--- src/rtl/fft_addr_ctrl_pkg.sv ---
// Shared types and size helpers for the in-place radix-2 FFT address controller.
package fft_pkg;

    typedef enum logic [1:0] {
        ST_IDLE  = 2'd0,
        ST_READ  = 2'd1,
        ST_DRAIN = 2'd2,
        ST_DONE  = 2'd3
    } fft_state_e;

    // Address width for an n-point transform.
    function automatic int unsigned addr_w(input int unsigned n);
        return $clog2(n);
    endfunction

    // Number of radix-2 stages for an n-point transform.
    function automatic int unsigned num_stages(input int unsigned n);
        return $clog2(n);
    endfunction

endpackage

--- src/rtl/fft_addr_ctrl_if.sv ---
// Control/address bundle between the FFT sequencer and the cRAM/butterfly side.
interface fft_addr_ctrl_if
    import fft_pkg::*;
#(
    parameter int unsigned N = 16
) ();
    localparam int unsigned ADDR_W = addr_w(N);

    logic              start;
    logic              busy;
    logic              done;
    logic              sel;
    logic [ADDR_W-1:0] read_address1;
    logic [ADDR_W-1:0] read_address2;
    logic              rd_valid;
    logic [ADDR_W-2:0] tw_index;
    logic [ADDR_W-1:0] write_address1;
    logic [ADDR_W-1:0] write_address2;
    logic              wr_en;

    modport master (
        output start,
        input  busy, done, sel, read_address1, read_address2, rd_valid,
               tw_index, write_address1, write_address2, wr_en
    );

    modport slave (
        input  start,
        output busy, done, sel, read_address1, read_address2, rd_valid,
               tw_index, write_address1, write_address2, wr_en
    );
endinterface

--- src/rtl/fft_addr_ctrl_delay_line.sv ---
// Fixed-depth register pipeline with synchronous clear; carries the write path.
module delay_line #(
    parameter int unsigned WIDTH = 1,
    parameter int unsigned DEPTH = 1
) (
    input  logic             clk,
    input  logic             rst,
    input  logic [WIDTH-1:0] d_i,
    output logic [WIDTH-1:0] q_o
);
    logic [WIDTH-1:0] pipe_q [DEPTH];

    always_ff @(posedge clk) begin
        if (rst) begin
            for (int unsigned i = 0; i < DEPTH; i++) begin
                pipe_q[i] <= '0;
            end
        end else begin
            pipe_q[0] <= d_i;
            for (int unsigned i = 1; i < DEPTH; i++) begin
                pipe_q[i] <= pipe_q[i-1];
            end
        end
    end

    assign q_o = pipe_q[DEPTH-1];
endmodule

--- src/rtl/fft_addr_ctrl.sv ---
// In-place radix-2 DIT FFT address sequencer: walks stages/butterflies, issues
// read pairs and twiddle index, and replays the pairs as writes after the datapath latency.
module fft_addr_ctrl
    import fft_pkg::*;
#(
    parameter int unsigned N          = 16,
    parameter int unsigned BF_LATENCY = 2
) (
    input  logic           clk,
    input  logic           rst,
    fft_addr_ctrl_if.slave bus
);
    localparam int unsigned ADDR_W = addr_w(N);
    localparam int unsigned L      = num_stages(N);
    localparam int unsigned B_W    = ADDR_W - 1;
    localparam int unsigned S_W    = (L > 2) ? $clog2(L) : 1;
    localparam int unsigned CNT_W  = (BF_LATENCY > 1) ? $clog2(BF_LATENCY) : 1;
    localparam int unsigned DL_W   = 1 + 2 * ADDR_W;

    localparam logic [B_W-1:0]   B_LAST   = B_W'(N / 2 - 1);
    localparam logic [S_W-1:0]   S_LAST   = S_W'(L - 1);
    localparam logic [CNT_W-1:0] CNT_LAST = CNT_W'(BF_LATENCY - 1);

    fft_state_e        state_q, state_d;
    logic [S_W-1:0]    s_q, s_d;
    logic [B_W-1:0]    b_q, b_d;
    logic [CNT_W-1:0]  cnt_q, cnt_d;
    logic              busy_q, busy_d;
    logic              done_q, done_d;
    logic              rd_valid_q, rd_valid_d;
    logic [ADDR_W-1:0] ra1_q, ra1_d;
    logic [ADDR_W-1:0] ra2_q, ra2_d;
    logic [B_W-1:0]    tw_q, tw_d;

    logic [B_W-1:0]    mask_w, pos_w, grp_w, tw_w;
    logic [ADDR_W-1:0] span_w, addr1_w;
    logic [DL_W-1:0]   wr_bus_w;

    // Next state, loop counters and registered-output values.
    always_comb begin
        state_d    = state_q;
        s_d        = s_q;
        b_d        = b_q;
        cnt_d      = cnt_q;
        unique case (state_q)
            ST_IDLE: begin
                if (bus.start) begin
                    state_d = ST_READ;
                    s_d     = '0;
                    b_d     = '0;
                end
            end
            ST_READ: begin
                if (b_q == B_LAST) begin
                    state_d = ST_DRAIN;
                    cnt_d   = '0;
                end else begin
                    b_d = b_q + B_W'(1);
                end
            end
            ST_DRAIN: begin
                if (cnt_q == CNT_LAST) begin
                    if (s_q == S_LAST) begin
                        state_d = ST_DONE;
                    end else begin
                        state_d = ST_READ;
                        s_d     = s_q + S_W'(1);
                        b_d     = '0;
                    end
                end else begin
                    cnt_d = cnt_q + CNT_W'(1);
                end
            end
            ST_DONE: state_d = ST_IDLE;
            default: state_d = ST_IDLE;
        endcase

        rd_valid_d = (state_d == ST_READ);
        busy_d     = (state_d == ST_READ) || (state_d == ST_DRAIN);
        done_d     = (state_d == ST_DONE);
        ra1_d      = rd_valid_d ? addr1_w : '0;
        ra2_d      = rd_valid_d ? (addr1_w + span_w) : '0;
        tw_d       = rd_valid_d ? tw_w : '0;
    end

    // Butterfly b of stage s: group base plus offset within the span.
    always_comb begin
        mask_w  = ~({B_W{1'b1}} << s_d);
        pos_w   = b_d & mask_w;
        grp_w   = b_d >> s_d;
        span_w  = ADDR_W'(1) << s_d;
        addr1_w = (({1'b0, grp_w} << s_d) << 1) | {1'b0, pos_w};
        tw_w    = pos_w << (S_LAST - s_d);
    end

    always_ff @(posedge clk) begin
        if (rst) begin
            state_q    <= ST_IDLE;
            s_q        <= '0;
            b_q        <= '0;
            cnt_q      <= '0;
            busy_q     <= 1'b0;
            done_q     <= 1'b0;
            rd_valid_q <= 1'b0;
            ra1_q      <= '0;
            ra2_q      <= '0;
            tw_q       <= '0;
        end else begin
            state_q    <= state_d;
            s_q        <= s_d;
            b_q        <= b_d;
            cnt_q      <= cnt_d;
            busy_q     <= busy_d;
            done_q     <= done_d;
            rd_valid_q <= rd_valid_d;
            ra1_q      <= ra1_d;
            ra2_q      <= ra2_d;
            tw_q       <= tw_d;
        end
    end

    delay_line #(
        .WIDTH (DL_W),
        .DEPTH (BF_LATENCY)
    ) u_wr_delay (
        .clk (clk),
        .rst (rst),
        .d_i ({rd_valid_q, ra1_q, ra2_q}),
        .q_o (wr_bus_w)
    );

    assign bus.busy           = busy_q;
    assign bus.sel            = busy_q;
    assign bus.done           = done_q;
    assign bus.rd_valid       = rd_valid_q;
    assign bus.read_address1  = ra1_q;
    assign bus.read_address2  = ra2_q;
    assign bus.tw_index       = tw_q;
    assign bus.wr_en          = wr_bus_w[DL_W-1];
    assign bus.write_address1 = wr_bus_w[2*ADDR_W-1:ADDR_W];
    assign bus.write_address2 = wr_bus_w[ADDR_W-1:0];
endmodule
--- src/flat_wrapper.sv ---
// flat-port wrapper written by rule: the top's interface ports become plain ports
module fft_addr_ctrl_flat import fft_pkg::*;
#(
    parameter int unsigned N          = 16,
    parameter int unsigned BF_LATENCY = 2
)
  (clk, rst, bus_start, bus_busy, bus_done, bus_sel, bus_read_address1, bus_read_address2, bus_rd_valid, bus_tw_index, bus_write_address1, bus_write_address2, bus_wr_en);
  fft_addr_ctrl_if #(.N(N)) bus_i ();
  input  logic clk;
  input  logic rst;
  input wire logic [$bits(bus_i.start)-1:0] bus_start;
  output wire logic [$bits(bus_i.busy)-1:0] bus_busy;
  output wire logic [$bits(bus_i.done)-1:0] bus_done;
  output wire logic [$bits(bus_i.sel)-1:0] bus_sel;
  output wire logic [$bits(bus_i.read_address1)-1:0] bus_read_address1;
  output wire logic [$bits(bus_i.read_address2)-1:0] bus_read_address2;
  output wire logic [$bits(bus_i.rd_valid)-1:0] bus_rd_valid;
  output wire logic [$bits(bus_i.tw_index)-1:0] bus_tw_index;
  output wire logic [$bits(bus_i.write_address1)-1:0] bus_write_address1;
  output wire logic [$bits(bus_i.write_address2)-1:0] bus_write_address2;
  output wire logic [$bits(bus_i.wr_en)-1:0] bus_wr_en;
  assign bus_i.start = bus_start;
  assign bus_busy = bus_i.busy;
  assign bus_done = bus_i.done;
  assign bus_sel = bus_i.sel;
  assign bus_read_address1 = bus_i.read_address1;
  assign bus_read_address2 = bus_i.read_address2;
  assign bus_rd_valid = bus_i.rd_valid;
  assign bus_tw_index = bus_i.tw_index;
  assign bus_write_address1 = bus_i.write_address1;
  assign bus_write_address2 = bus_i.write_address2;
  assign bus_wr_en = bus_i.wr_en;
  fft_addr_ctrl #(.N(N), .BF_LATENCY(BF_LATENCY)) u_core (.clk(clk), .rst(rst), .bus(bus_i));
endmodule
--- config.mk ---
export PLATFORM = asap7
export DESIGN_NAME = fft_addr_ctrl_flat
export DESIGN_NICKNAME = d
export VERILOG_FILES = /design/src/rtl/fft_addr_ctrl_pkg.sv /design/src/rtl/fft_addr_ctrl_if.sv /design/src/rtl/fft_addr_ctrl_delay_line.sv /design/src/rtl/fft_addr_ctrl.sv /design/src/flat_wrapper.sv
export SDC_FILE = /design/constraint.sdc
export NUM_CORES = 1
export LEC_CHECK = 0
export BUFFER_PORTS_ARGS = -buffer_cell BUFx2_ASAP7_75t_R
export CAP_MARGIN = 20
export CORE_MARGIN = 1
export CORE_UTILIZATION = 55
export CORNER = BC
export DETAILED_ROUTE_END_ITERATION = 10
export PLACE_DENSITY = 0.78
export SETUP_SLACK_MARGIN = 40.0
export SLEW_MARGIN = 15
export SYNTH_ARGS = -nofsm -noshare
export SYNTH_HDL_FRONTEND = slang
export SYNTH_HIERARCHICAL = 1
export SYNTH_MINIMUM_KEEP_SIZE = 0
export SYNTH_SLANG_ARGS = --single-unit
--- constraint.sdc ---
# times in ps, capacitances in fF
create_clock -name clk -period 210 [get_ports clk]
set_input_delay 21 -clock clk [delete_from_list [all_inputs] [get_ports clk]]
set_output_delay 21 -clock clk [all_outputs]
set_load 1 [all_outputs]
# After elaboration in Yosys (flattened, before gate mapping)
# Memories as Yosys holds them, arrays and structs flattened.
# Index checks and enable logic that the tools add are counted.
# classes
shifts	5
mux	22
eq_ne	9
div_mod_pow	0
mul	0
bitwise	6
add_sub_neg	5
order_cmp	0
reduce_logical	5
# op_table
cell	n
$mux 9	2
$mux 2	7
$mux 3	4
$eq 2x2->1 const B	5
$pmux 3 s3	1
$pmux 2 s4	1
$shl 3x2->3	2
$mux 1	5
$add 4x4->4	1
$eq 2x1->1 const B	2
$or 4x3->4	1
$pmux 2 s2	1
$shl 1x2->4 const A	1
$add 3x1->3 const B	1
$and 3x3->3	1
$eq 3x3->1 const B	1
$not 3->3	1
$shl 3x2->3 const A	1
$shr 3x2->3	1
$add 2x1->2 const B	1
$logic_not 2->1	1
$ne 2x1->1 const B	1
$or 1x1->1	2
$pmux 1 s2	1
7 further kinds	7
# totals
input_bits	3
latchBits	0
wordCells	63
memories	1
mem_bits_ro	0
output_inout_bits	24
mem_bits_rw	18
register_bits	22
# mem_list
name	words	word_bits	read_ports	rd_ports_with_merged_regs	write_ports	line_no	text
u_core.u_wr_delay.pipe_q	2	9	2	0	2	fft_addr_ctrl_delay_line.sv:11	logic [WIDTH-1:0] pipe_q [DEPTH];

# Longest topological paths before layout
# Gate-level depths: netlist of the first run.
# logic_depth
ltp_word	9
ltp_mapped	6
mapped_depth_nobuf	5

# Hierarchy
# Netlist of the first run, hierarchy kept.
# by_module_without_submodules
mod	area_per_inst_um2	cells_each	seq_area_each_um2	n_inst
fft_addr_ctrl	15.149	121	6.415	1
delay_line	8.850	56	5.249	1

# Worst setup path after synthesis of the first run
# No wires, ideal clock.
# synth_path
kind	reg-to-reg
from	register u_core.state_q[0]
to	register u_core.tw_q[2], in the netlist u_core/bus.tw_index[2]
stages_incl_launch_ff	7
synth_period_minus_slack_ps	178.3
required_time_ps	200.8
arrival_ps	169.1
setup_slack_ps	31.7
cell_sequence	DFFHQNx1 -> BUFx6f -> INVx8 -> OR4x1 -> AO33x2 -> AO21x1 -> AO32x1
# synth_via
elab_chain_len	6
word_cells_on_any_way	18
# synth_rtl
item	line_no	text
start, declared	fft_addr_ctrl.sv:24	fft_state_e state_q, state_d;
start signal, assigned	fft_addr_ctrl.sv:109	state_q <= state_d;
$eq 2x2->1 or $logic_not 2->1 (tied branches)	fft_addr_ctrl.sv:45	unique case (state_q)
$pmux 2 s2	fft_addr_ctrl.sv:45	
$shl 3x2->3	fft_addr_ctrl.sv:88	mask_w = ~({B_W{1'b1}} << s_d);
$not 3->3	fft_addr_ctrl.sv:88	
$and 3x3->3	fft_addr_ctrl.sv:89	pos_w = b_d & mask_w;
$shl 3x2->3	fft_addr_ctrl.sv:93	tw_w = pos_w << (S_LAST - s_d);
end signal, assigned	fft_addr_ctrl.sv:118	tw_q <= tw_d;
end, declared	fft_addr_ctrl.sv:33	logic [B_W-1:0] tw_q, tw_d;
# Several ways; a longest one is shown, not always the timed one.
# A chain may end at the register's enable or synchronous reset.

# Final worst setup path of the first run
# layout_path
from	register u_core.s_q[0]
to	register u_core.tw_q[2], in the netlist u_core/bus.tw_index[2]
# layout_via
elab_chain_len	8
word_cells_on_any_way	20
# layout_rtl
item	line_no	text
start, declared	fft_addr_ctrl.sv:25	logic [S_W-1:0] s_q, s_d;
start signal, assigned	fft_addr_ctrl.sv:99	s_q <= '0;
start signal, assigned	fft_addr_ctrl.sv:110	s_q <= s_d;
$add 2x1->2 or $eq 2x2->1 (tied branches)	fft_addr_ctrl.sv:67, fft_addr_ctrl.sv:63	
$mux 2	fft_addr_ctrl.sv:63	if (s_q == S_LAST) begin
$mux 2	fft_addr_ctrl.sv:62	if (cnt_q == CNT_LAST) begin
$pmux 2 s2	fft_addr_ctrl.sv:45	
$shl 3x2->3	fft_addr_ctrl.sv:88	
$not 3->3	fft_addr_ctrl.sv:88	
$and 3x3->3	fft_addr_ctrl.sv:89	
$shl 3x2->3	fft_addr_ctrl.sv:93	
# Several ways; a longest one is shown, not always the timed one.

==> impl_summary.md, run 1 <==
STA
At the pin with the least slew margin, the transition time is 48.4 ps. The final hold slack is 9.00 ps. The setup TNS is 0 ps. Setup repair after global routing could not meet its margin everywhere. Setup slack closes at 31.4 ps. Dividing the final minimum period by the clock period gives 0.850. Setup violations remaining at the end of the flow were counted as 0.

The timing-limited maximum frequency is 5600 MHz. The worst setup skew after layout is 4.31 ps. The count of final hold-check violations is 0. The post-route minimum period is 179 ps.

The max-slew violation count is 0. The tightest slew margin relative to the limit is 0.849.

Detailed routing
The overall via count from detail_route is 1542. The wire length per cell is 1.46 microns. The DRC violation count after routing is 0. The routed wire length is 386 microns. For this block, wires on M2 add up to 137 microns. The DRC violation total after the first TritonRoute iteration is 30. After detailed routing, the number of vias per cell comes to 5.84. The count of nets left with antenna violations once routing finished came out at 0.

The total M4 wirelength after detailed routing is 32 microns. The number of optimization iterations in the first detailed-route pass is 2. Detailed routing placed a total of 208 microns of wire on M3.

Yosys
The number of distinct library cells after synthesis is 29. The area fraction in compound gates after synthesis is 0.131. Of the total synthesized cell area, the portion taken by full adders, half adders and majority gates is 0.

The sequential area share after synthesis is 0.486. The post-synthesis share of cell area spent on and, or, nand and nor gates is 0.254. The synthesis warning total is 34.

The cell area that synthesis handed to floorplanning was 24.0 sq um. The proportion of netlist area held by the largest area contributor is 0.486. Ranked by total cell area, the synthesized netlist is headed by DFFHQNx1_ASAP7_75t_R 49%, INVx1_ASAP7_75t_R 5.7%, AND2x4_ASAP7_75t_R 5.5%, NOR2x1_ASAP7_75t_R 5.5%, OA21x2_ASAP7_75t_R 4.3%. The synthesized netlist net count is 180. The total of flip-flops plus latches after synthesis is 40. The xor/xnor cell area share of the yosys netlist is 0. The largest family of logic cells by synthesized area is simple AND/OR/NAND/NOR gates. The post-synthesis cell type with the largest combined area is DFFHQNx1_ASAP7_75t_R. The number of instances in the synthesized netlist is 177. Dividing the synthesized area by the synthesized cell count gives 0.136 sq um.

Clocking
The tree is rooted in a BUFx2_ASAP7_75t_R. TritonCTS created 5 clock buffers. In this run the deepest clock path goes through 2 buffers.

The clock slew seen by the registers of the worst setup and hold paths is 31 ps. The clock tree synthesis step divided the H-tree into 2 levels. The count of clock tree sinks is 40.

Hold repair after CTS inserted 0 buffers. The clock latency on the worst-skew pair is 40 ps. The clock tree from TritonCTS is done.

Global routing
Across every metal layer, demand over resource in global routing totals 0.0638. The first global-routing pass estimated 607 microns of wire. The via count of the first global-routing pass is 1370.

The largest net degree at the start of global routing is 15. The leftover overflow at the end of global routing is 0.

Setup path
The worst setup path is launched from a flop. The endpoint required time on the critical path is 253 ps. Among all stages on the critical path, the largest delay is contributed by DFFHQNx1_ASAP7_75t_R. For the worst setup path, the data arrival time is 221 ps.

The path type of the worst setup path is flop to flop. In this run the worst path has a maximum fanout of 8. On the worst path, the slowest cell contributes a delay of 49 ps. The endpoint class of the critical path is a flop.

Walking the worst path, the cells encountered are NOR2x1 -> OR4x1 -> AO33x2 -> AO21x1 -> AO32x1.

Cells and area
The area growth from synthesis to final layout is 21.4%. The fill cell instance count of the final layout is 199. The number of antenna diodes in the final layout is 0. The final core utilization is 0.688. The proportion of layout cells with a drive suffix above 1 is 0.458. The final instance area is 29.1 sq um. The number of nets in the layout is 218.

Power and ir drop
Dividing total power by cell area gives a power density of 18000 mW/mm^2. Summed over all cells, the static leakage comes to 19.8 nW. The worst-case vdd ir drop is 0.00404 V.

Placed design
The quantity of I/O buffers inserted on ports is 26. Before CTS, the worst setup slack after placement is 21.9 ps. Routability-driven placement finished with a final weighted congestion of 0.505. Once placement finished, the instance area stood at 26.4 sq um. The half-perimeter wire length of the detailed placement result is 269 microns.

Floorplan
The starting density of the core is 0.567. The die outline area is 74.0 sq um. The die boundary width is 8.61 microns. In this run the vertical extent of the chip is 8.61 microns. In this run the standard cell core region covers 42.3 sq um. The row count is 24. The number of ports placed on the die boundary is 27.

Job
Across the run, the number of max-cap violations was 0.

Min path
The tightest min-delay check is of the primary input to flop type.

Run status
The flow ran to the end, and the final reports show no timing, DRC or antenna violations.
-- metrics by stage --
stage | cells | total power, mW
detailed placement | 242 | 0.372
finish | 264 | 0.523
global route | 264 | 0.537
global placement | 242 | 0.371
floorplan | 177 | 0.364
CTS | 258 | 0.524
-- report_power, final --
group          switching (mW)  internal (mW)  leakage, nW
logic                  0.0370         0.0376         12.7
registers             0.00300          0.297         6.65
clock network           0.104         0.0438        0.429
total                   0.144          0.379         19.8
-- cells in the final DEF (no fill, tap or decap), types with 4 or more instances in the layout --
master and instances:
OA211x2_ASAP7_75t_R 4, AND3x1_ASAP7_75t_R 10, AND2x4_ASAP7_75t_R 11, AND2x2_ASAP7_75t_R 6
NAND2x1_ASAP7_75t_R 5, OA21x2_ASAP7_75t_R 10, NOR2x1_ASAP7_75t_R 15, DFFHQNx1_ASAP7_75t_R 38
BUFx3_ASAP7_75t_R 13, BUFx6f_ASAP7_75t_R 5, AO21x1_ASAP7_75t_R 6, BUFx2_ASAP7_75t_R 31
INVx1_ASAP7_75t_R 30
-- registers in the layout, indices dropped and copies added, names as in the netlist, 2 cells and up --
register,cells
u_core/b_q,3
u_core/u_wr_delay/pipe_q,18
u_core/s_q,2
u_core/bus.tw_index,3
u_core/state_q,2
u_core/bus.read_address1,4
u_core/bus.read_address2,4
-- Yosys cell counts, drive strengths merged --
master  instances
DFFHQN         40
INV            33
AND2           17
BUF            15
NOR2           15
AND3           10
OA21           10
AO21            6
NAND2           6
AND4            4
OA211           4
OAI21           3
OR3             3
AO32            2
OR2             2
AND5            1
AO31            1
AO33            1
NOR3            1
OA222           1
OR4             1
OR5             1
-- timing repair --
action,in CTS,in global routing
gates cloned,1,0
pin swaps,6,7
resized for setup,8,6
setup endpoints to repair,10,10
setup buffers,7,6
endpoints found under the hold margin,0,0
-- cells by family after synthesis --
group           count (synthesis)
simple gates                   61
buf+inv                        48
flops                          40
compound gates                 28
-- final timing paths --
kind / start / to / slack, ps / cells past startpoint
worst max-delay path: u_core/s_q[0]$_SDFF_PP0_ / u_core/bus.tw_index[2]$_SDFF_PP0_ / 31 / 5
worst min-delay path: rst / u_core/s_q[1]$_SDFF_PP0_ / 9 / 3
worst max register to register: u_core/s_q[0]$_SDFF_PP0_ / u_core/bus.tw_index[2]$_SDFF_PP0_ / 31 / 5
worst min register to register: u_core/u_wr_delay/pipe_q[0][6]$_SDFF_PP0_ / u_core/u_wr_delay/pipe_q[0][15]$_SDFF_PP0_ / 31 / 1
-- worst max-delay path, delay by kind of cell, from the launching register on --
| kind | cells | cell delay, ps |
|---|---|---|
| compound gates | 3 | 82 |
| simple gates | 2 | 48 |
| flops | 1 | 49 |
-- area by class of cell --
type,count,area (sq um),share of cell area
Clock buffer,5,0.365,0.0125
Clock inverter,3,0.277,0.00951
Inverter,33,1.71,0.0586
Multi-Input combinational cell,90,9.81,0.337
Sequential cell,40,11.7,0.401
Tap cell,48,1.40,0.0480
Timing Repair Buffer,45,3.88,0.133
-- metal layers --
layer | share of wire | GRT usage | vias to the layer above
M4 | 0.083 | 0.0236 | 13
M5 | 0.021 | 0.0184 | 0
M7 | 0 | 0 | -
M1 | - | - | 635
M2 | 0.35 | 0.118 | 782
M3 | 0.54 | 0.146 | 112
M6 | 0 | 0 | 0
No activity file was read; power rests on OpenSTA's default activity.
==> run 2: changes to the inputs <==
--- a/config.mk
+++ b/config.mk
@@ -8,10 +8,9 @@
 export BUFFER_PORTS_ARGS = -buffer_cell BUFx2_ASAP7_75t_R
 export CAP_MARGIN = 20
 export CORE_MARGIN = 1
-export CORE_UTILIZATION = 55
+export CORE_UTILIZATION = 28
 export CORNER = BC
 export DETAILED_ROUTE_END_ITERATION = 10
-export PLACE_DENSITY = 0.78
 export SETUP_SLACK_MARGIN = 40.0
 export SLEW_MARGIN = 15
 export SYNTH_ARGS = -nofsm -noshare
==> run 2 against run 1 <==
Against the previous run: clock-buffer cell count increased by 1; largest cell class unchanged; critical endpoint unchanged; critical path type unchanged; via count down 3.4%; sequential power barely moved; flip-flop and latch count did not move; die area rose by 71%.
==> impl_summary.md, run 2 (synthesized netlist as in run 1, its figures left out) <==
STA
The tightest slew margin relative to the limit is 0.843 (was 0.849). The ratio of final minimum period to clock period came to 0.861 (was 0.850). The max-slew violation count is 0 (unchanged). The transition time at the pin with the least slew margin was 50.3 ps (was 48.4 ps). The post-route minimum period is 181 ps (was 179 ps). The timing-limited maximum frequency is 5530 MHz (was 5600 MHz). The setup-violating endpoint count in the final report is 0 (unchanged).

Setup repair after global routing missed its margin: yes (unchanged). The setup TNS came to 0 ps (unchanged). The worst setup skew after layout came to 4.99 ps (was 4.31 ps). The least setup slack across all paths after layout is 29.2 ps (was 31.4 ps). The count of final hold-check violations is 0 (unchanged).

Cells and area
The area taken by flip-flops and latches is 11.7 sq um (about the same). The count of inserted antenna diode cells is 0 (unchanged). The final core utilization came to 0.368 (was 0.688).

The register with the highest flop count is u_core/u_wr_delay/pipe_q (unchanged). The proportion of layout cells with a drive suffix above 1 is 0.488 (was 0.458). The number of flip-flops under the largest register name is 18 (unchanged). The fill cell instance count of the final layout was 383 (was 199). The multi-input combinational cell area is 10.0 sq um (was 9.81 sq um).

Most frequent cells in the layout: 37 x DFFHQNx1_ASAP7_75t_R, 31 x BUFx2_ASAP7_75t_R, 30 x INVx1_ASAP7_75t_R (was 38 x DFFHQNx1_ASAP7_75t_R, 31 x BUFx2_ASAP7_75t_R, 30 x INVx1_ASAP7_75t_R). The number of nets in the layout was 217 (was 218). The most common cell after layout, fill and taps aside is DFFHQNx1_ASAP7_75t_R (unchanged). The area growth from synthesis to final layout came to 25.6% (was 21.4%). The final instance area came to 30.1 sq um (was 29.1 sq um).

Setup path
CP Cell Sequence: NOR2x1 -> OR4x1 -> AO33x2 -> AO21x1 -> AO32x1 (unchanged). The largest delay contributor family on the critical path is compound AO/OA/AOI/OAI gates (unchanged). The worst path arrival time is 225 ps (was 221 ps). The endpoint class of the critical path is a flop (unchanged). The maximum fanout count along the critical path is 8 (unchanged). The setup slack on the worst flop-to-flop path was 29 ps (was 31 ps). The critical register-to-register path startpoint was u_core/s_q[1]$_SDFF_PP0_ (was u_core/s_q[0]$_SDFF_PP0_). The cell with the largest stage delay on the worst path was DFFHQNx1_ASAP7_75t_R (unchanged). The startpoint kind of the worst setup timing path is a flop (unchanged). The end of the worst register-to-register path is u_core/bus.tw_index[2]$_SDFF_PP0_ (unchanged). The worst path buffer plus inverter count is 0 (unchanged).

The depth of the worst register-to-register path is 5 (unchanged). The path type of the worst setup path is flop to flop (unchanged). The endpoint required time on the critical path is 254 ps (was 253 ps). The delay of the slowest cell on the worst path is 51 ps (was 49 ps).

Detailed routing
The DRC violation total after the first TritonRoute iteration is 44 (was 30). The routed wire length is 366 microns (was 386 microns). The count of antenna-violating nets left after detailed routing is 0 (unchanged). The number of optimization iterations in the first detailed-route pass was 2 (unchanged). The overall via count from detail_route is 1490 (was 1542). The wire length per cell is 1.30 microns (was 1.46 microns).

The ratio of routed vias to standard cells is 5.30 (was 5.84). The DRC violation count after routing was 0 (unchanged).

Global routing
The via count of the first global-routing pass is 1356 (was 1370). The largest net degree at the start of global routing is 15 (unchanged). The leftover overflow at the end of global routing came to 0 (unchanged). The first-pass GRT wire length is 573 microns (was 607 microns). The total routing resource utilization after global routing came to 0.0358 (was 0.0638).

Min path
The cell depth of the worst hold path is 3 (unchanged). The type of the most critical hold path was primary input to flop (unchanged). The startpoint of the tightest hold check path is rst (unchanged).

The worst hold path endpoint is u_core/state_q[1]$_SDFF_PP0_ (was u_core/s_q[1]$_SDFF_PP0_).

Placed design
The quantity of I/O buffers inserted on ports came to 26 (unchanged). The half-perimeter wire length of the detailed placement result is 265 microns (was 269 microns). The routability congestion estimate from global placement came to 0.483 (was 0.505). The post-place setup slack is 16.0 ps (was 21.9 ps). The placement-stage cell area came to 26.9 sq um (was 26.4 sq um).

Job
The total of max-cap violations is 0 (unchanged).

Floorplan
The die boundary width is 11.3 microns (was 8.61 microns). The area of the core came to 81.8 sq um (was 42.3 sq um). The starting density of the core was 0.293 (was 0.567). The row count came to 33 (was 24).

The number of ports placed on the die boundary is 27 (unchanged). The vertical die dimension is 11.3 microns (was 8.61 microns). The die outline area was 127 sq um (was 74.0 sq um).

Clocking
The clock tree from TritonCTS is done (unchanged). The clock latency on the worst-skew pair came to 41 ps (was 40 ps). The number of buffers created by CTS is 5 (unchanged). The H-tree depth reported by CTS is 2 (unchanged). The root buffer cell is BUFx2_ASAP7_75t_R (unchanged). The number of buffers added to fix hold violations after cts is 0 (unchanged). The count of clock tree sinks is 40 (unchanged). The clock slew seen by the registers of the worst setup and hold paths is 32 ps (was 31 ps). The buffer levels on the longest clock path is 2 (unchanged).

Power and ir drop
The worst-case vdd ir drop is 0.00692 V (was 0.00404 V). The static power due to leakage is 20.3 nW (was 19.8 nW). The total power after layout is 0.583 mW (was 0.523 mW). The total power density per cell area was 19400 mW/mm^2 (was 18000 mW/mm^2).

Run status
Result of the run: finished clean (unchanged).
## run 2: worst max-delay path by stage
| stage | from | cells past startpoint | to |
|---|---|---|---|
| floorplan | u_core/s_q[0]$_SDFF_PP0_ | 5 | u_core/bus.tw_index[2]$_SDFF_PP0_ |
| global placement | u_core/state_q[0]$_SDFF_PP0_ | 5 | u_core/bus.tw_index[2]$_SDFF_PP0_ |
| detailed placement | u_core/state_q[0]$_SDFF_PP0_ | 5 | u_core/bus.tw_index[2]$_SDFF_PP0_ |
| CTS | u_core/state_q[0]$_SDFF_PP0_ | 5 | u_core/bus.tw_index[2]$_SDFF_PP0_ |
| global route | u_core/state_q[0]$_SDFF_PP0_ | 5 | u_core/bus.tw_index[2]$_SDFF_PP0_ |
| finish | u_core/s_q[1]$_SDFF_PP0_ | 5 | u_core/bus.tw_index[2]$_SDFF_PP0_ |
## run 2: layout make-up
type                    instances  share of cell area
flip-flops and latches         40               0.388
multi-input cells              89               0.332
repair buffers                 45               0.126
well taps                      66              0.0639
inverters                      33              0.0566
clock buffers                   6              0.0266
clock inverters                 2             0.00629
## run 2: worst reg2reg max path: cells and delay by family (launching register included)
family	cells	stage delay, ps
AO/OA/AOI/OAI	3	82
AND/OR/NAND/NOR	2	50
flip-flops	1	51
## run 2: timing repair
action,in CTS,in global routing
setup buffers,8,5
hold endpoints to repair,0,0
pin swaps,5,8
resized for setup,9,14
setup endpoints to repair,12,11
## run 2: power breakdown
part	total (mW)	leakage, nW	switching, mW	internal [mW]
Clock	0.211	0.821	0.107	0.104
Sequential	0.303	6.69	0.00543	0.298
Combinational	0.0697	12.8	0.0337	0.0360
## run 2: through the flow
stage / hold slack (ps) / cells
5_1_grt: 10.2 / 281
3_5_place_dp: 33.1 / 260
4_1_cts: 12.6 / 276
6_report: 13.2 / 281
2_1_floorplan: 17.3 / 177
3_3_place_gp: 32.9 / 260
## run 2: routing by layer
layer | routed length, microns | vias to the layer above | GRT usage
M7 | 0 | - | 0
M6 | 0 | 0 | 0
M5 | 12 | 0 | 0.0114
M4 | 38 | 16 | 0.0203
M3 | 180 | 86 | 0.0702
M2 | 135 | 759 | 0.0732
M1 | - | 629 | -
==> run 3: changes to the inputs <==
--- a/config.mk
+++ b/config.mk
@@ -5,6 +5,7 @@
 export SDC_FILE = /design/constraint.sdc
 export NUM_CORES = 1
 export LEC_CHECK = 0
+export ABC_AREA = 1
 export BUFFER_PORTS_ARGS = -buffer_cell BUFx2_ASAP7_75t_R
 export CAP_MARGIN = 20
 export CORE_MARGIN = 1
==> run 3 against run 2 <==
Against the previous run: die area rose by 8.0%; clock skew fell by 1.8 ps; sequential share of layout area fell by 2.3 points; non-clock buffer count rose by 2; cell area rose by 6.1%; critical path depth rose by 5; worst setup slack improved by 3.9 ps; sequential power fell by 2%; fmax rose by 2.2%; largest power group unchanged.
==> impl_summary.md, run 3 <==
Power and ir drop
The worst-case vdd ir drop is 0.00720 V (was 0.00692 V). The static power due to leakage is 19.6 nW (was 20.3 nW). The total power density per cell area is 17900 mW/mm^2 (was 19400 mW/mm^2). The total power after layout is 0.574 mW (was 0.583 mW).

STA
Setup repair after global routing missed its margin: yes (unchanged). The timing-limited maximum frequency is 5650 MHz (was 5530 MHz). The least setup slack across all paths after layout is 33.1 ps (was 29.2 ps). The ratio of final minimum period to clock period was 0.842 (was 0.861). The max-slew violation count is 0 (unchanged). The tightest slew margin relative to the limit was 0.693 (was 0.843). The setup TNS is 0 ps (unchanged).

The transition time at the pin with the least slew margin was 98.1 ps (was 50.3 ps). The post-route minimum period came to 177 ps (was 181 ps). The setup-violating endpoint count in the final report is 0 (unchanged). The count of final hold-check violations is 0 (unchanged). The worst setup skew after layout is 3.21 ps (was 4.99 ps).

Floorplan
The area of the core was 91.3 sq um (was 81.8 sq um). The starting density of the core is 0.288 (was 0.293). The vertical die dimension is 11.7 microns (was 11.3 microns). The die outline area is 137 sq um (was 127 sq um). The die boundary width was 11.7 microns (was 11.3 microns).

The number of ports placed on the die boundary is 27 (unchanged). The row count is 35 (was 33).

Yosys
The post-synthesis adder-cell area fraction was 0 (unchanged). The proportion of netlist area held by the largest area contributor came to 0.443 (was 0.486). The total of flip-flops plus latches after synthesis is 40 (unchanged). The synthesized netlist net count is 208 (was 180). The sequential area share after synthesis came to 0.443 (was 0.486).

The area fraction in compound gates after synthesis was 0.104 (was 0.131). The most frequent cell after synthesis is INVx1_ASAP7_75t_R (was DFFHQNx1_ASAP7_75t_R). The mapped cell area is 26.3 sq um (was 24.0 sq um). The number of instances in the synthesized netlist is 205 (was 177). Top post-synthesis cells by count: 43 x INVx1_ASAP7_75t_R, 40 x DFFHQNx1_ASAP7_75t_R, 25 x NAND2x1_ASAP7_75t_R (was 40 x DFFHQNx1_ASAP7_75t_R, 31 x INVx1_ASAP7_75t_R, 15 x NOR2x1_ASAP7_75t_R).

The average cell area after synthesis is 0.128 sq um (was 0.136 sq um). The xor/xnor cell area share of the yosys netlist is 0.0122 (was 0). The most frequently used flop master after synthesis is DFFHQNx1_ASAP7_75t_R (unchanged). The async set-or-reset flop fraction in the synthesized netlist is 0 (unchanged). The largest family of logic cells by synthesized area was simple AND/OR/NAND/NOR gates (unchanged). The number of distinct library cells after synthesis is 22 (was 29). The post-synthesis cell type with the largest combined area is DFFHQNx1_ASAP7_75t_R (unchanged). The post-synthesis share of cell area spent on and, or, nand and nor gates is 0.284 (was 0.254).

Leading cell types by total area after synthesis: DFFHQNx1_ASAP7_75t_R 44%, NAND2x1_ASAP7_75t_R 8.3%, NOR2x1_ASAP7_75t_R 7.3%, NOR2x2_ASAP7_75t_R 7.2%, INVx1_ASAP7_75t_R 7.1% (was DFFHQNx1_ASAP7_75t_R 49%, INVx1_ASAP7_75t_R 5.7%, AND2x4_ASAP7_75t_R 5.5%, NOR2x1_ASAP7_75t_R 5.5%, OA21x2_ASAP7_75t_R 4.3%). The synthesis warning total came to 34 (unchanged).

Clocking
The count of clock tree sinks is 40 (unchanged). The clock latency on the worst-skew pair is 39 ps (was 41 ps). The clock slew seen by the registers of the worst setup and hold paths is 27 ps (was 32 ps). The clock tree from TritonCTS is done (unchanged). The buffer levels on the longest clock path is 2 (unchanged).

The number of buffers created by CTS came to 5 (unchanged). The root buffer cell is BUFx2_ASAP7_75t_R (unchanged). The H-tree depth reported by CTS came to 2 (unchanged).

Cells and area
Most frequent cells in the layout: 43 x INVx1_ASAP7_75t_R, 38 x DFFHQNx1_ASAP7_75t_R, 32 x BUFx2_ASAP7_75t_R (was 37 x DFFHQNx1_ASAP7_75t_R, 31 x BUFx2_ASAP7_75t_R, 30 x INVx1_ASAP7_75t_R). The proportion of layout cells with a drive suffix above 1 was 0.389 (was 0.488). The number of flip-flops under the largest register name is 18 (unchanged).

The number of nets in the layout is 246 (was 217). The multi-input combinational cell area came to 10.9 sq um (was 10.0 sq um). The area growth from synthesis to final layout came to 21.4% (was 25.6%). The register with the highest flop count is u_core/u_wr_delay/pipe_q (unchanged). The count of inserted antenna diode cells is 0 (unchanged).

The fill cell instance count of the final layout was 428 (was 383). The area taken by flip-flops and latches is 11.7 sq um (about the same). The most common cell after layout, fill and taps aside is INVx1_ASAP7_75t_R (was DFFHQNx1_ASAP7_75t_R).

Min path
The type of the most critical hold path is primary input to flop (unchanged).

Placed design
The quantity of I/O buffers inserted on ports is 26 (unchanged). The post-place setup slack was 13.4 ps (was 16.0 ps). The routability congestion estimate from global placement came to 0.485 (was 0.483).

The half-perimeter wire length of the detailed placement result is 272 microns (was 265 microns).

Global routing
The via count of the first global-routing pass came to 1368 (was 1356). The largest net degree at the start of global routing is 24 (was 15). The total routing resource utilization after global routing is 0.0347 (was 0.0358).

The first-pass GRT wire length is 600 microns (was 573 microns). The leftover overflow at the end of global routing came to 0 (unchanged).

Detailed routing
The routed wire length is 354 microns (was 366 microns). The ratio of routed vias to standard cells is 4.49 (was 5.30). The DRC violation total after the first TritonRoute iteration is 38 (was 44). The overall via count from detail_route came to 1411 (was 1490). The count of antenna-violating nets left after detailed routing is 0 (unchanged).

The wire length per cell is 1.13 microns (was 1.30 microns). The number of optimization iterations in the first detailed-route pass is 2 (unchanged). The DRC violation count after routing came to 0 (unchanged).

Setup path
The path type of the worst setup path is flop to flop (unchanged). The endpoint required time on the critical path is 241 ps (was 254 ps). The maximum fanout count along the critical path is 7 (was 8). The startpoint kind of the worst setup timing path is a flop (unchanged). The endpoint class of the critical path is a flop (unchanged).

The worst path arrival time came to 208 ps (was 225 ps).

Job
The total of max-cap violations is 0 (unchanged).

Run status
Result of the run: finished clean (unchanged).
[run 3: changes by cell type in the layout (fill, tap and decap cells not counted), sizes merged, moves of 6 or more]
cell	delta
OAI21	+6
AND3	-8
NAND2	+21
AOI21	+12
NOR2	+20
AND2	-12
OA21	-9
INV	+15
[run 3: worst paths after layout]
kind / startpoint / to / slack [ps] / depth (start not counted)
worst max register to register: u_core/state_q[0]$_SDFF_PP0_ / u_core/bus.read_address2[1]$_SDFF_PP0_ / 33 / 10
worst min register to register: u_core/u_wr_delay/pipe_q[0][2]$_SDFF_PP0_ / u_core/u_wr_delay/pipe_q[0][11]$_SDFF_PP0_ / 38 / 1
worst max-delay path: u_core/state_q[0]$_SDFF_PP0_ / u_core/bus.read_address2[1]$_SDFF_PP0_ / 33 / 10
worst min-delay path: rst / u_core/bus.busy$_SDFF_PP0_ / 5 / 3
[run 3: layout make-up]
cell class                      count  area share
Sequential cell                    40       0.366
Timing Repair Buffer               47       0.122
Inverter                           50      0.0748
Clock buffer                        8      0.0310
Multi-Input combinational cell     99       0.342
Tap cell                           70      0.0638
[run 3: critical path, cell delays in order, from the launching register on]
cell and delay [ps]:
DFFHQNx1_ASAP7_75t_R 42, BUFx6f_ASAP7_75t_R 18, NAND2x2_ASAP7_75t_R 10, INVx2_ASAP7_75t_R 8, NAND2x1_ASAP7_75t_R 10, NAND2x1_ASAP7_75t_R 15
OAI21x1_ASAP7_75t_R 13, NOR2x2_ASAP7_75t_R 13, BUFx6f_ASAP7_75t_R 16, OAI21x1_ASAP7_75t_R 12, NAND2x1_ASAP7_75t_R 9
[run 3: cell families (layout without fill, tap and decap cells)]
group                     after synthesis  in the layout
xor gates and xnor gates                2              2
buffers and inverters                  66            105
AOI/OAI and AO/OA                      24             24
and+or+nand+nor                        73             73
DFF                                    40             40
[run 3: timing repair]
item / 4_1_cts / 5_1_grt
pin swaps: 9 / 7
gates resized for setup: 4 / 1
setup buffers: 16 / 1
hold buffers: 0 / 0
endpoints found under the setup margin: 11 / 13
[run 3: per-stage QoR]
stage | cells | utilization | area [sq um] | hold slack, ps
floorplan | 205 | - | 26.7 | 31.0
global placement | 289 | 0.320 | 29.2 | 36.4
detailed placement | 289 | 0.320 | 29.2 | 36.8
CTS | 313 | 0.348 | 31.8 | 4.24
global route | 314 | 0.350 | 32.0 | 3.69
finish | 314 | 0.350 | 32.0 | 4.62
[run 3: layer usage]
metal / GRT usage / up-vias / wire [microns] / part of all wire
M7: 0 / - / 0 / 0
M6: 0 / 0 / 0 / 0
M5: 0.0100 / 0 / 9 / 0.025
M4: 0.0188 / 13 / 31 / 0.088
M3: 0.0641 / 37 / 170 / 0.48
M2: 0.0773 / 708 / 143 / 0.40
M1: - / 653 / - / -
[run 3: power by group]
group	switching, mW	leakage, nW	total [mW]	internal (mW)
logic	0.0389	12.2	0.0671	0.0282
clock network	0.0964	0.805	0.209	0.113
registers	0.00345	6.65	0.297	0.294
